File: src/rtl/elev_ctrl_n.sv
// SCAN elevator car controller: latches car/hall calls, steps one floor per MOVE_TICKS clocks,
// holds the door for DOOR_TICKS clocks. Optional door-hold input under `ELEV_DOOR_HOLD_EN.
module elev_ctrl_n #(
   parameter int FLOORS     = 4,
   parameter int MOVE_TICKS = 8,
   parameter int DOOR_TICKS = 4,
   localparam int FW        = (FLOORS > 1) ? $clog2(FLOORS) : 1
) (
   input  logic              clk,
   input  logic              rst_n,
   input  logic [FLOORS-1:0] car_req_n,
   input  logic [FLOORS-1:0] hall_req_n,
`ifdef ELEV_DOOR_HOLD_EN
   input  logic              door_hold_n,
`endif
   output logic [FW-1:0]     floor,
   output logic              moving,
   output logic              dir_up,
   output logic              door_open,
   output logic [FLOORS-1:0] pending
);

   localparam int CMAX = (MOVE_TICKS > DOOR_TICKS) ? MOVE_TICKS : DOOR_TICKS;
   localparam int CW   = (CMAX > 1) ? $clog2(CMAX) : 1;
   localparam logic [CW-1:0] MOVE_LD = CW'(MOVE_TICKS - 1);
   localparam logic [CW-1:0] DOOR_LD = CW'(DOOR_TICKS - 1);
   localparam logic [FW-1:0] TOP     = FW'(FLOORS - 1);

   typedef enum logic [1:0] {IDLE, MOVE, DOOR} state_t;

   state_t            state_q, state_d;
   logic [FW-1:0]     floor_q, floor_d;
   logic              dir_up_q, dir_up_d;
   logic [CW-1:0]     cnt_q, cnt_d;
   logic [FLOORS-1:0] pending_q, pending_d;
   logic              eff_up, door_hold;

   // Any outstanding request strictly beyond floor f in the given direction.
   function automatic logic req_dir(input logic [FLOORS-1:0] p, input logic [FW-1:0] f,
                                    input logic up);
      req_dir = 1'b0;
      for (int i = 0; i < FLOORS; i++)
         if (p[i] && (up ? (i > int'(f)) : (i < int'(f)))) req_dir = 1'b1;
   endfunction

`ifdef ELEV_DOOR_HOLD_EN
   assign door_hold = ~door_hold_n;
`else
   assign door_hold = 1'b0;
`endif

   always_comb begin
      state_d   = state_q;
      floor_d   = floor_q;
      dir_up_d  = dir_up_q;
      cnt_d     = cnt_q;
      // End floors force the only legal direction before the car leaves IDLE.
      eff_up    = (floor_q == TOP) ? 1'b0 : (floor_q == '0) ? 1'b1 : dir_up_q;
      case (state_q)
         IDLE: begin
            if (pending_q[floor_q]) begin
               state_d  = DOOR;
               cnt_d    = DOOR_LD;
               dir_up_d = eff_up;
            end else if (req_dir(pending_q, floor_q, eff_up)) begin
               state_d  = MOVE;
               cnt_d    = MOVE_LD;
               dir_up_d = eff_up;
            end else if (req_dir(pending_q, floor_q, ~eff_up)) begin
               state_d  = MOVE;
               cnt_d    = MOVE_LD;
               dir_up_d = ~eff_up;
            end
         end
         MOVE: begin
            if (cnt_q != '0) begin
               cnt_d = cnt_q - CW'(1);
            end else if (dir_up_q ? (floor_q == TOP) : (floor_q == '0)) begin
               state_d = IDLE;
            end else begin
               floor_d = dir_up_q ? floor_q + FW'(1) : floor_q - FW'(1);
               if (pending_q[floor_d]) begin
                  state_d = DOOR;
                  cnt_d   = DOOR_LD;
               end else if (req_dir(pending_q, floor_d, dir_up_q)) begin
                  cnt_d   = MOVE_LD;
               end else begin
                  state_d = IDLE;
                  cnt_d   = '0;
               end
            end
         end
         DOOR: begin
            if (door_hold)          cnt_d = DOOR_LD;
            else if (cnt_q != '0)   cnt_d = cnt_q - CW'(1);
            else begin
               state_d = IDLE;
               cnt_d   = '0;
            end
         end
         default: state_d = IDLE;
      endcase

      // Clearing the served floor wins over a press of the same floor.
      pending_d = pending_q | ~car_req_n | ~hall_req_n;
      if (state_d == DOOR || state_q == DOOR) pending_d[floor_d] = 1'b0;
   end

   always_ff @(posedge clk) begin
      if (!rst_n) begin
         state_q   <= IDLE;
         floor_q   <= '0;
         dir_up_q  <= 1'b1;
         cnt_q     <= '0;
         pending_q <= '0;
      end else begin
         state_q   <= state_d;
         floor_q   <= floor_d;
         dir_up_q  <= dir_up_d;
         cnt_q     <= cnt_d;
         pending_q <= pending_d;
      end
   end

   assign floor     = floor_q;
   assign moving    = (state_q == MOVE);
   assign dir_up    = dir_up_q;
   assign door_open = (state_q == DOOR);
   assign pending   = pending_q;

endmodule

File: config.mk
export PLATFORM = ihp-sg13g2
export DESIGN_NAME = elev_ctrl_n
export DESIGN_NICKNAME = d
export VERILOG_FILES = /design/src/rtl/elev_ctrl_n.sv
export SDC_FILE = /design/constraint.sdc
export NUM_CORES = 1
export LEC_CHECK = 0
export BUFFER_PORTS_ARGS = -buffer_cell sg13g2_buf_2
export CORE_MARGIN = 18
export CORE_UTILIZATION = 41
export DETAILED_ROUTE_END_ITERATION = 8
export PLACE_DENSITY_LB_ADDON = 0.15
export SKIP_LAST_GASP = 1
export SYNTH_ARGS = -nofsm -noshare
export SYNTH_HDL_FRONTEND = slang
export SYNTH_SLANG_ARGS = --single-unit
File: constraint.sdc
create_clock -name clk -period 3.3 [get_ports clk]
set_clock_uncertainty 0.2 [all_clocks]
set_input_delay 0.165 -clock clk [delete_from_list [all_inputs] [get_ports clk]]
set_output_delay 0.165 -clock clk [all_outputs]
set_load 0.02 [all_outputs]
==> impl_summary.log, run 1 <==
[metrics] cell taking the most area after synthesis: sg13g2_dfrbpq_1
[metrics] register-to-register setup slack: between 1000 and 1500 ps
[metrics] Leak: 158 nW
[metrics] vias after detailed routing: between 1000 and 1500
[metrics] clock tree buffer depth: 2
[metrics] most instantiated cells after synthesis: 15 x sg13g2_o21ai_1, 14 x sg13g2_nor2_1, 12 x sg13g2_dfrbpq_1, 11 x sg13g2_a21oi_1, 10 x sg13g2_nand2_1
[metrics] CTS buffer count: 3
[metrics] wire length after detailed routing: slightly above 4000 µm
[metrics] switching power summed over all nets: about 290 µW
[metrics] power density of the placed cells: about 320 nW/µm²
[metrics] max frequency: 505 MHz
[metrics] Most used DFF post-synth: sg13g2_dfrbpq_1
[metrics] count of final max-slew check failures: 0
[metrics] iteration-0 DRC count of the detailed router: between 100 and 150
[metrics] internal portion of total power: 448 µW
[metrics] number of antenna violations at the first check in global routing: 0
[metrics] Slew @ Worst Pin: about 310 ps
[metrics] first-pass GRT wire length: between 6000 and 7000 µm
[metrics] minimum setup slack in the final design: around 1300 ps
[metrics] Hold Crit Start: car_req_n[0]
[metrics] CTS Sinks: 12
[metrics] tightest slew margin relative to the limit: around 88%
[metrics] Pwr Total: roughly 740 µW
[metrics] post-layout minimum cycle time: 1980 ps
[metrics] portion of total power attributed to combinational logic: around half
[metrics] Placer Congestion: 0.495
[metrics] detailed-route DRC error count: 0
[metrics] sum of negative setup slack: 0 ps
[metrics] total half-perimeter wirelength after legalization and detailed placement: ~3200 µm
[metrics] Total Routing Usage GR: around 5.3%
[metrics] area share of the largest cell type after synthesis: 29.4%
[metrics] synthesized netlist cell count: approximately 150
[metrics] fin crit share: between 50% and 60%
[metrics] Mean Syn Cell Area: 13.4 µm²
[metrics] class of the tightest hold or removal check: in -> reg
[metrics] Worst EP required: around 3200 ps
[metrics] Clk Latency, worst-skew pair: around 170 ps
[metrics] Detail Route Antenna Nets: 0
[metrics] capturing point of the worst reg2reg path: cnt_q[1]
[metrics] total inserted antenna cells: 0
[metrics] Routed WL per cell: 21.9 µm
[metrics] dominant cells by area after synthesis: sg13g2_dfrbpq_1 29%, sg13g2_o21ai_1 6.8%, sg13g2_a221oi_1 6.5%, sg13g2_nor2_1 5.1%, sg13g2_a21o_1 5.1%
[metrics] full die area: between 10000 and 15000 µm²
[metrics] residual overflow from global routing: 0
[metrics] signal arrival time at the worst endpoint: roughly 1800 ps
[metrics] total of buffers placed on input and output ports: 18
[metrics] most numerous cell in the Yosys netlist: sg13g2_o21ai_1
[metrics] tapcells inserted: 0
[metrics] via-per-instance ratio: ~6.1
[metrics] initial core utilization: 42.3%
[metrics] Worst Path Max Fanout: 8
[metrics] Fill cells: ~310
[metrics] netlist area before placement: roughly 2000 µm²
[metrics] chip width: 106 µm
[metrics] Warnings, synthesis: 1
[metrics] setup repair after global routing missed its margin: false
[metrics] pins over their fanout limit: 0
[metrics] reg2reg path depth: 8
[metrics] max_cap viols: 0
[metrics] post-cts resize count: 0
[metrics] end point of the most critical hold path: pending[0]
[metrics] Seq/Total Area, Yosys: approximately 29%
[metrics] clock power share: 9.2%
[metrics] final cell count without fillers: between 150 and 200
[metrics] count of final setup violators: 0
[metrics] flip-flop and latch count after synthesis: 12
[metrics] Placed Cells: 180
[metrics] unique cell type count in the Yosys netlist: 29
[metrics] maximum number of pins on one net before global-route repair: 9
[metrics] number of core rows: 18
[metrics] number of H-tree branching levels: 1
[metrics] category of the worst setup path launch point: flip-flop
[metrics] area of the core: 4740 µm²
[metrics] y dimension of the die: ~110 µm
[metrics] clock tree from TritonCTS: done
[metrics] post-place setup slack: roughly 1300 ps
[metrics] net switching fraction of the power: 39.2%
[metrics] final hold violation count: 0
[metrics] Hold-fix buffers, CTS: 4
[metrics] share of layout cells above drive strength 1: 12.3%
[metrics] cell depth of the worst hold path: 3
[metrics] root buf cell: sg13g2_buf_4
[metrics] Post CTS Setup Buffer Count: 0
[metrics] NumNets Final: 199
[metrics] area growth from synthesis to layout: 15.7%
[metrics] sequential share of power: 39.0%
[metrics] classification of the worst setup path: reg -> reg
[metrics] worst reg2reg path startpoint: floor[1]
[metrics] kind of end point of the critical path: flip-flop
[metrics] clock transition time at the flip-flop clock pins of the worst setup and hold paths: approximately 50 ps
[metrics] Pre-antenna DRT Iters: 4
[metrics] largest vdd supply drop: between 2 and 2.5 mV
[metrics] outcome: finished, final reports clean
[metrics] total I/O pin count: 19
[metrics] number of global-route vias before repair: between 1000 and 1500
-- sequential cells by signal, summed over array words and instances, names as in the netlist --
| register | count |
|---|---|
| floor | 2 |
| cnt_q | 3 |
| state_q | 2 |
| dir_up | 1 |
| pending | 4 |
-- worst max-delay path, cell delays in order, from the launching register on --
cell and delay [ps]:
sg13g2_dfrbpq_1 250, sg13g2_buf_1 170, sg13g2_buf_1 200, sg13g2_mux2_1 210, sg13g2_mux2_2 180, sg13g2_a221oi_1 230
sg13g2_a22oi_1 220, sg13g2_a21o_1 160, sg13g2_nand2_1 40
-- power by group through the flow --
stage               logic (mW)  clock network [mW]  registers (mW)
detailed placement       0.375                   0           0.291
floorplan                0.302                   0           0.287
global placement         0.372                   0           0.290
global route             0.426              0.0789           0.294
CTS                      0.380              0.0711           0.288
finish                   0.381              0.0679           0.288
-- per-layer routing --
layer   wire length (µm)  up-vias  part of all wire, %  track usage (%)
Metal2              2180      502                   53             13.6
Metal1                 -      613                    -                -
Metal4                81        0                  2.0                0
Metal5                 0        -                    0                0
Metal3              1830       18                   45             8.11
-- placed cells by master (no fill, tap or decap) --
cell	Yosys	final
sg13g2_o21ai_1	15	15
sg13g2_a221oi_1	9	9
sg13g2_buf_1	4	11
sg13g2_or4_1	1	1
sg13g2_and3_1	2	2
sg13g2_nand3_1	5	5
sg13g2_inv_1	9	9
sg13g2_tiehi	1	12
sg13g2_mux4_1	1	1
sg13g2_xor2_1	1	1
sg13g2_a22oi_1	8	8
sg13g2_and4_1	1	1
sg13g2_buf_2	2	18
sg13g2_a21o_1	8	8
sg13g2_nand4_1	1	1
sg13g2_a21oi_1	11	11
sg13g2_dfrbpq_1	12	12
sg13g2_mux2_2	1	1
sg13g2_nor3_1	5	5
sg13g2_buf_4	0	3
sg13g2_nand2_1	10	10
sg13g2_nand2b_1	3	3
sg13g2_nor2_1	14	14
sg13g2_nor2b_1	7	7
sg13g2_dlygate4sd3_1	0	4
sg13g2_xnor2_1	1	1
sg13g2_mux2_1	5	5
sg13g2_nor2b_2	1	1
sg13g2_and2_1	4	4
sg13g2_or2_1	4	4
-- through the flow --
stage / area (µm²) / hold slack, ps / util (%)
floorplan: 2080 / 45.7 / -
global placement: 2210 / 117 / 46.6
detailed placement: 2210 / 115 / 46.6
CTS: 2320 / 20.4 / 48.9
global route: 2320 / 22.7 / 48.9
finish: 2320 / 32.7 / 48.9
-- kinds of logic after synthesis --
family,synth area share [%]
buffers and inverters,8.34
other,0.363
AND/OR/NAND/NOR,25.3
flip-flops,29.4
multiplexers,7.44
XOR/XNOR,1.45
AO/OA/AOI/OAI,27.7
-- how the worst max path moves through the flow --
stage,startpoint,endpoint,slack [ps],depth (start not counted)
2_1_floorplan,floor[1],dir_up,1750,7
3_3_place_gp,floor[1],cnt_q[2],1390,8
3_5_place_dp,floor[1],cnt_q[2],1320,8
4_1_cts,floor[1],cnt_q[2],1300,8
5_1_grt,floor[1],cnt_q[1],1120,8
6_report,floor[1],cnt_q[1],1320,8
-- cell type report --
| cell class | instances | area [µm²] | share of cell area, % |
|---|---|---|---|
| Tie cell | 12 | 87.1 | 3.76 |
| Inverter | 9 | 49.0 | 2.12 |
| Clock buffer | 3 | 43.5 | 1.88 |
| Timing Repair Buffer | 33 | 308 | 13.3 |
| Multi-Input combinational cell | 118 | 1240 | 53.5 |
| Sequential cell | 12 | 588 | 25.4 |
No activity file was read; power rests on OpenSTA's default activity.
==> inputs of run 2 (changes only) <==
--- a/config.mk
+++ b/config.mk
@@ -5,6 +5,7 @@
 export SDC_FILE = /design/constraint.sdc
 export NUM_CORES = 1
 export LEC_CHECK = 0
+export ABC_AREA = 1
 export BUFFER_PORTS_ARGS = -buffer_cell sg13g2_buf_2
 export CORE_MARGIN = 18
 export CORE_UTILIZATION = 41
==> constraint.sdc (replaced) <==
create_clock -name clk -period 1.9 [get_ports clk]
set_clock_uncertainty 0.2 [all_clocks]
set_input_delay 0.095 -clock clk [delete_from_list [all_inputs] [get_ports clk]]
set_output_delay 0.095 -clock clk [all_outputs]
set_load 0.02 [all_outputs]
==> impl_summary.log, run 2 <==
[metrics] flip-flop and latch count after synthesis: 12 (unchanged)
[metrics] Hold-fix buffers, CTS: 5 (+1)
[metrics] iteration-0 DRC count of the detailed router: 49 (-60%)
[metrics] final hold violation count: 0 (unchanged)
[metrics] NumNets Final: 216 (+8.5%)
[metrics] number of H-tree branching levels: 1 (unchanged)
[metrics] clock tree buffer depth: 2 (unchanged)
[metrics] largest vdd supply drop: 4.86 mV (+99%)
[metrics] clock transition time at the flip-flop clock pins of the worst setup and hold paths: 70 ps (+20 ps)
[metrics] switching power summed over all nets: 523 µW (+81%)
[metrics] Warnings, synthesis: 1 (unchanged)
[metrics] signal arrival time at the worst endpoint: 1390 ps (-450 ps)
[metrics] Placer Congestion: 0.474 (-4.3%)
[metrics] number of core rows: 18 (unchanged)
[metrics] max_cap viols: 0 (unchanged)
[metrics] most numerous cell in the Yosys netlist: sg13g2_nor2_1
[metrics] clock tree from TritonCTS: done
[metrics] total half-perimeter wirelength after legalization and detailed placement: 3110 µm (-4.0%)
[metrics] detailed-route DRC error count: 0 (unchanged)
[metrics] Routed WL per cell: 18.7 µm (-14%)
[metrics] post-cts resize count: 0 (unchanged)
[metrics] amount of wire on Metal3 after detailed routing: 1640 µm (-10%)
[metrics] cell depth of the worst hold path: 4 (+1)
[metrics] Crit path largest cell delay: 340 ps (+90 ps)
[metrics] Pre-antenna DRT Iters: 4 (unchanged)
[metrics] category of the worst setup path launch point: flip-flop
[metrics] pins over their fanout limit: 0 (unchanged)
[metrics] area growth from synthesis to layout: 16.7%
[metrics] maximum number of pins on one net before global-route repair: 9 (unchanged)
[metrics] classification of the worst setup path: reg -> reg
[metrics] CTS Sinks: 12 (unchanged)
[metrics] Most common cell on crit path: sg13g2_nand2_2
[metrics] Leak: 155 nW (-1.9%)
[metrics] area share of the largest cell type after synthesis: 29.9% (+0.48 points)
[metrics] Placed Cells: 195 (+8.3%)
[metrics] sum of negative setup slack: 0 ps (unchanged)
[metrics] count of final setup violators: 0 (unchanged)
[metrics] kind of end point of the critical path: flip-flop
[metrics] synthesized netlist cell count: 164 (+10%)
[metrics] wire length after detailed routing: 3820 µm (-6.7%)
[metrics] critical path, cell by cell: buf_1 > nor2_1 > a21oi_1 > nand3_1 > nand2_2 > nand2_2 > nand2_2 > nor2_2 > nor3_2 > nor3_1 > nor2b_1
[metrics] setup repair after global routing missed its margin: false
[metrics] first-pass GRT wire length: 6440 µm (-0.98%)
[metrics] Metal4 layer wire length in the routed design: 34 µm (-58%)
[metrics] number of global-route vias before repair: 1083 (-0.092%)
[metrics] flip-flop and latch area: 588 µm² (unchanged)
[metrics] Mean Syn Cell Area: 12.0 µm² (-11%)
[metrics] Post CTS Setup Buffer Count: 0 (unchanged)
[metrics] tapcells inserted: 0 (unchanged)
[metrics] slowest library cell on the worst path: sg13g2_dfrbpq_1
[metrics] Seq/Total Area, Yosys: 29.9% (+0.48 points)
[metrics] most instantiated cells after synthesis: 21 x sg13g2_nor2_1, 18 x sg13g2_inv_1, 16 x sg13g2_nand2_1, 13 x sg13g2_a21oi_1, 13 x sg13g2_nor2_2
[metrics] footprint of the multi-input gates: 1140 µm² (-7.9%)
[metrics] full die area: 11100 µm² (-1.1%)
[metrics] worst reg2reg path startpoint: floor[0]
[metrics] class of the tightest hold or removal check: in -> reg
[metrics] post-layout minimum cycle time: 1540 ps (-438 ps)
[metrics] fin crit share: 81.1% (+21 points)
[metrics] total inserted antenna cells: 0 (unchanged)
[metrics] Fill cells: 314 (+1.9%)
[metrics] number of antenna violations at the first check in global routing: 0 (unchanged)
[metrics] share of layout cells above drive strength 1: 26.5% (+14 points)
[metrics] Worst Path Max Fanout: 8 (unchanged)
[metrics] sequential share of power: 40.8% (+1.8 points)
[metrics] count of final max-slew check failures: 0 (unchanged)
[metrics] root buf cell: sg13g2_buf_2
[metrics] CTS buffer count: 3 (unchanged)
[metrics] Pwr Total: 1.24 mW (+68%)
[metrics] total I/O pin count: 19 (unchanged)
[metrics] vias after detailed routing: 1105 (-2.5%)
[metrics] portion of total power attributed to combinational logic: 52.2% (+0.4 points)
[metrics] power density of the placed cells: 540 nW/µm² (+70%)
[metrics] y dimension of the die: 105 µm (-0.54%)
[metrics] number of flip-flops in the largest register: 4 (unchanged)
[metrics] dominant cells by area after synthesis: sg13g2_dfrbpq_1 30%, sg13g2_nor2_1 7.7%, sg13g2_nor2_2 7.2%, sg13g2_a21oi_1 6.0%, sg13g2_nand2_1 5.9%
[metrics] chip width: 105 µm (-0.54%)
[metrics] Detail Route Antenna Nets: 0 (unchanged)
[metrics] residual overflow from global routing: 0 (unchanged)
[metrics] clock power share: 7.0% (-2.2 points)
[metrics] Worst EP required: 1750 ps (-1410 ps)
[metrics] total of buffers placed on input and output ports: 18 (unchanged)
[metrics] outcome: finished, final reports clean
[metrics] netlist area before placement: 1970 µm² (-1.6%)
[metrics] Cell Area, Placed: 2170 µm² (-1.6%)
[metrics] WL Metal2: 2140 µm (-1.8%)
[metrics] unique cell type count in the Yosys netlist: 25 (-14%)
[metrics] initial core utilization: 42.2% (-0.11 points)
[metrics] post-place setup slack: 395 ps (-929 ps)
[metrics] via-per-instance ratio: 5.42 (-11%)
[metrics] capturing point of the worst reg2reg path: pending[3]
[metrics] register-to-register setup slack: 360 ps (-960 ps)
[metrics] minimum setup slack in the final design: 359 ps (-962 ps)
[metrics] area of the core: 4670 µm² (-1.4%)
[metrics] cell taking the most area after synthesis: sg13g2_dfrbpq_1
[metrics] Clk Latency, worst-skew pair: 170 ps (about the same)
[metrics] net switching fraction of the power: 42.2% (+3.0 points)
[metrics] leading cell types in the layout, fill and taps excluded: 21 x sg13g2_nor2_1, 21 x sg13g2_buf_2, 18 x sg13g2_inv_1
[metrics] Most used DFF post-synth: sg13g2_dfrbpq_1
[metrics] end point of the most critical hold path: pending[2]
[metrics] area of all placed cells without fillers: 2300 µm² (-0.78%)
[metrics] Total Routing Usage GR: 5.07% (-0.20 points)
[metrics] internal portion of total power: 717 µW (+60%)
[metrics] final cell count without fillers: 204 (+9.1%)
[metrics] Hold Crit Start: hall_req_n[2]
[metrics] Slew @ Worst Pin: 230 ps (-78.9 ps)
[metrics] reg2reg path depth: 11 (+3)
[metrics] tightest slew margin relative to the limit: 90.8% (+3.1 points)
[metrics] max frequency: 649 MHz (+28%)
-- run 2: cell families (layout without fill, tap and decap cells) --
logic type	count (synthesis)	count (layout)	synth area share, %
flops	12	12	29.9
buf+inv	27	56	11.8
xor+xnor	1	1	0.737
other cells	1	12	0.369
simple gates	93	93	42.5
compound gates	30	30	14.7
-- run 2: through the flow --
stage          util (%)  hold slack, ps
2_1_floorplan         -           -18.2
3_3_place_gp       46.5            62.9
3_5_place_dp       46.5            66.1
4_1_cts            48.8            2.64
5_1_grt            49.2            10.1
6_report           49.2            20.5
-- run 2: cell type report --
type                            count  share of cell area (%)
Multi-Input combinational cell    124                    49.7
Sequential cell                    12                    25.6
Timing Repair Buffer               28                    12.6
Inverter                           25                    7.11
Tie cell                           12                    3.79
Clock buffer                        3                    1.18
-- run 2: worst max-delay path: cells and delay by family, from the launching register on --
kind	cells	cell delay [ps]
and+or+nand+nor	9	660
DFF	1	340
buffers and inverters	1	160
AOI/OAI and AO/OA	1	70
-- run 2: power by group through the flow --
stage | Sequential (mW) | Clock (mW) | Combinational [mW]
floorplan | 0.511 | 0 | 0.518
global placement | 0.511 | 0 | 0.630
detailed placement | 0.513 | 0 | 0.636
CTS | 0.506 | 0.0900 | 0.645
global route | 0.517 | 0.0991 | 0.737
finish | 0.506 | 0.0862 | 0.648
-- run 2: routing by layer --
layer	vias to the layer above	track usage [%]	part of all wire [%]
Metal1	602	-	-
Metal3	8	7.45	43
Metal5	-	0	0
Metal4	0	0	0.89
Metal2	495	13.6	56
-- run 2: how the worst max path moves through the flow --
stage | start | endpoint | slack (ps) | cells past startpoint
after floorplan | floor[0] | cnt_q[2] | 530 | 13
after global placement | floor[0] | pending[2] | 410 | 11
after detailed placement | floor[0] | pending[2] | 400 | 11
after CTS | floor[0] | pending[2] | 370 | 11
after global routing | floor[1] | pending[3] | 200 | 12
final | floor[0] | pending[3] | 360 | 11
==> inputs of run 3 (changes only) <==
==> constraint.sdc (replaced) <==
create_clock -name clk -period 1.3 [get_ports clk]
set_clock_uncertainty 0.2 [all_clocks]
set_input_delay 0.065 -clock clk [delete_from_list [all_inputs] [get_ports clk]]
set_output_delay 0.065 -clock clk [all_outputs]
set_load 0.02 [all_outputs]
==> impl_summary.log, run 3 (same netlist as run 2, synthesis figures left out) <==
[metrics] amount of wire on Metal3 after detailed routing: 1800 µm (+10%)
[metrics] most common cell after layout, fill and taps aside: sg13g2_buf_1
[metrics] number of H-tree branching levels: 1 (unchanged)
[metrics] Routed WL per cell: 17.6 µm (-5.7%)
[metrics] max_cap viols: 0 (unchanged)
[metrics] area of the core: 4670 µm² (unchanged)
[metrics] classification of the worst setup path: reg -> reg
[metrics] NumNets Final: 258 (+19%)
[metrics] Clk Latency, worst-skew pair: 180 ps (about the same)
[metrics] Worst EP required: 1160 ps (-590 ps)
[metrics] post-layout minimum cycle time: 1410 ps (-127 ps)
[metrics] Detail Route Antenna Nets: 0 (unchanged)
[metrics] CTS Sinks: 12 (unchanged)
[metrics] count of final max-slew check failures: 0 (unchanged)
[metrics] wire length after detailed routing: 4360 µm (+14%)
[metrics] Placer Congestion: 0.520 (+9.7%)
[metrics] capturing point of the worst reg2reg path: cnt_q[2]
[metrics] detailed-route DRC error count: 0 (unchanged)
[metrics] top sig layer: Metal4
[metrics] count of final setup violators: 10 (+10)
[metrics] tapcells inserted: 0 (unchanged)
[metrics] number of core rows: 18 (unchanged)
[metrics] area growth from synthesis to layout: 37.9%
[metrics] final hold violation count: 0 (unchanged)
[metrics] setup repair after global routing missed its margin: true
[metrics] end point of the most critical hold path: cnt_q[2]
[metrics] register-to-register setup slack: -110 ps (-470 ps)
[metrics] buffering stage count on the worst path with inverters included: 3 (+2)
[metrics] reg2reg path depth: 13 (+2)
[metrics] failing checks: setup timing
[metrics] Metal4 layer wire length in the routed design: 114 µm (+240%)
[metrics] cell depth of the worst hold path: 2 (-2)
[metrics] full die area: 11100 µm² (unchanged)
[metrics] category of the worst setup path launch point: flip-flop
[metrics] iteration-0 DRC count of the detailed router: 87 (+78%)
[metrics] Pre-antenna DRT Iters: 4 (unchanged)
[metrics] share of layout cells above drive strength 1: 28.7% (+2.3 points)
[metrics] fin crit share: 109% (+28 points)
[metrics] clock tree buffer depth: 2 (unchanged)
[metrics] worst reg2reg path startpoint: floor[0]
[metrics] critical path's top delay family: simple AND/OR/NAND/NOR gates
[metrics] Worst Path Max Fanout: 5 (-3)
[metrics] power density of the placed cells: 758 nW/µm² (+40%)
[metrics] total of buffers placed on input and output ports: 18 (unchanged)
[metrics] residual overflow from global routing: 0 (unchanged)
[metrics] vias after detailed routing: 1276 (+15%)
[metrics] clock tree from TritonCTS: done
[metrics] number of global-route vias before repair: 1279 (+18%)
[metrics] clock transition time at the flip-flop clock pins of the worst setup and hold paths: 80 ps (about the same)
[metrics] slowest library cell on the worst path: sg13g2_dfrbpq_2
[metrics] minimum setup slack in the final design: -114 ps (-473 ps)
[metrics] total I/O pin count: 19 (unchanged)
[metrics] Hold Crit Start: cnt_q[2]
[metrics] Total Routing Usage GR: 5.73% (+0.66 points)
[metrics] tightest slew margin relative to the limit: 93.0% (+2.2 points)
[metrics] total inserted antenna cells: 0 (unchanged)
[metrics] signal arrival time at the worst endpoint: 1270 ps (-120 ps)
[metrics] kind of end point of the critical path: flip-flop
[metrics] number of flip-flops in the largest register: 4 (unchanged)
[metrics] chip width: 105 µm (unchanged)
[metrics] Crit path largest cell delay: 240 ps (-100 ps)
[metrics] maximum number of pins on one net before global-route repair: 9 (unchanged)
[metrics] final cell count without fillers: 247 (+21%)
[metrics] y dimension of the die: 105 µm (unchanged)
[metrics] leading cell types in the layout, fill and taps excluded: 39 x sg13g2_buf_1, 24 x sg13g2_buf_2, 17 x sg13g2_inv_1, 17 x sg13g2_nor2_1, 17 x sg13g2_nor2_2
[metrics] initial core utilization: 42.2% (unchanged)
[metrics] Placed Cells: 229 (+17%)
[metrics] class of the tightest hold or removal check: reg -> reg
[metrics] number of antenna violations at the first check in global routing: 0 (unchanged)
[metrics] Fill cells: 281 (-11%)
[metrics] largest vdd supply drop: 9.79 mV (+100%)
[metrics] via-per-instance ratio: 5.17 (-4.6%)
[metrics] pins over their fanout limit: 0 (unchanged)
[metrics] max frequency: 707 MHz (+9.0%)
[metrics] Slew @ Worst Pin: 175 ps (-54.9 ps)
[metrics] outcome: complete, but fails checks
[metrics] root buf cell: sg13g2_buf_2
[metrics] first-pass GRT wire length: 7190 µm (+11%)
[metrics] critical path, cell by cell: buf_8 > nand2_2 > inv_2 > nor2_2 > nand2_2 > o21ai_1 > nor2_2 > nand2_2 > nor2_2 > nor2b_2 > inv_2 > nand2_1 > a21oi_1
[metrics] CTS buffer count: 3 (unchanged)
[metrics] WL Metal2: 2440 µm (+14%)
[metrics] total half-perimeter wirelength after legalization and detailed placement: 3400 µm (+9.3%)
[metrics] Layout Utilization: 58.1% (+8.9 points)
[metrics] Leak: 137 nW (-12%)
run 3: cell types whose count changed in the layout (fill, tap and decap cells not counted), sizes merged:
cell	previous run	this run
buf	25	65
dlygate4sd3	6	9
run 3: worst max path at each step:
stage	endpoint	slack, ps	start	cells after the start
after floorplan	pending[2]	10	floor[0]	12
after global placement	pending[3]	-50	floor[0]	12
after detailed placement	state_q[0]	-80	floor[0]	10
after CTS	pending[1]	-100	floor[0]	12
after global routing	pending[3]	-220	floor[0]	12
final	cnt_q[2]	-110	floor[0]	13
run 3: worst min-delay path, stage by stage (launching register included):
cell             delay (ps)
sg13g2_dfrbpq_1         230
sg13g2_nand2_1           50
sg13g2_a21oi_1           60
run 3: layout make-up:
| class | count | area, µm² | share of cell area (%) |
|---|---|---|---|
| flip-flops and latches | 12 | 593 | 21.9 |
| repair buffers | 70 | 660 | 24.3 |
| clock buffers | 4 | 34.5 | 1.27 |
| multi-input cells | 124 | 1170 | 43.2 |
| inverters | 25 | 165 | 6.08 |
| tie cells | 12 | 87.1 | 3.21 |
run 3: per-layer routing:
metal	vias to the layer above	track usage (%)
Metal2	560	14.9
Metal5	-	0
Metal1	687	-
Metal4	0	0
Metal3	29	8.78
run 3: per-stage QoR:
step	TNS (ps)	power [mW]	hold slack [ps]	setup WS, ps	area, µm²
2_1_floorplan	0	1.51	-47.6	9.87	2060
3_3_place_gp	-269	1.84	41.3	-53.0	2460
3_5_place_dp	-525	1.86	41.5	-80.0	2460
4_1_cts	-714	2.02	167	-99.1	2660
5_1_grt	-1940	2.22	187	-217	2710
6_report	-837	2.06	171	-114	2710
run 3: timing repair:
item / in CTS / in global routing
setup buffers: 2 / 3
hold buffers: 9 / 0
gates resized for setup: 1 / 8
endpoints found under the hold margin: 6 / 0
pin swaps: 1 / 5
setup endpoints to repair: 10 / 11
run 3: report_power, final:
part | switching [mW] | internal (mW) | total (mW)
clock network | 0.0852 | 0.0551 | 0.140
logic | 0.689 | 0.496 | 1.18
registers | 0.0779 | 0.653 | 0.731
total | 0.852 | 1.20 | 2.06
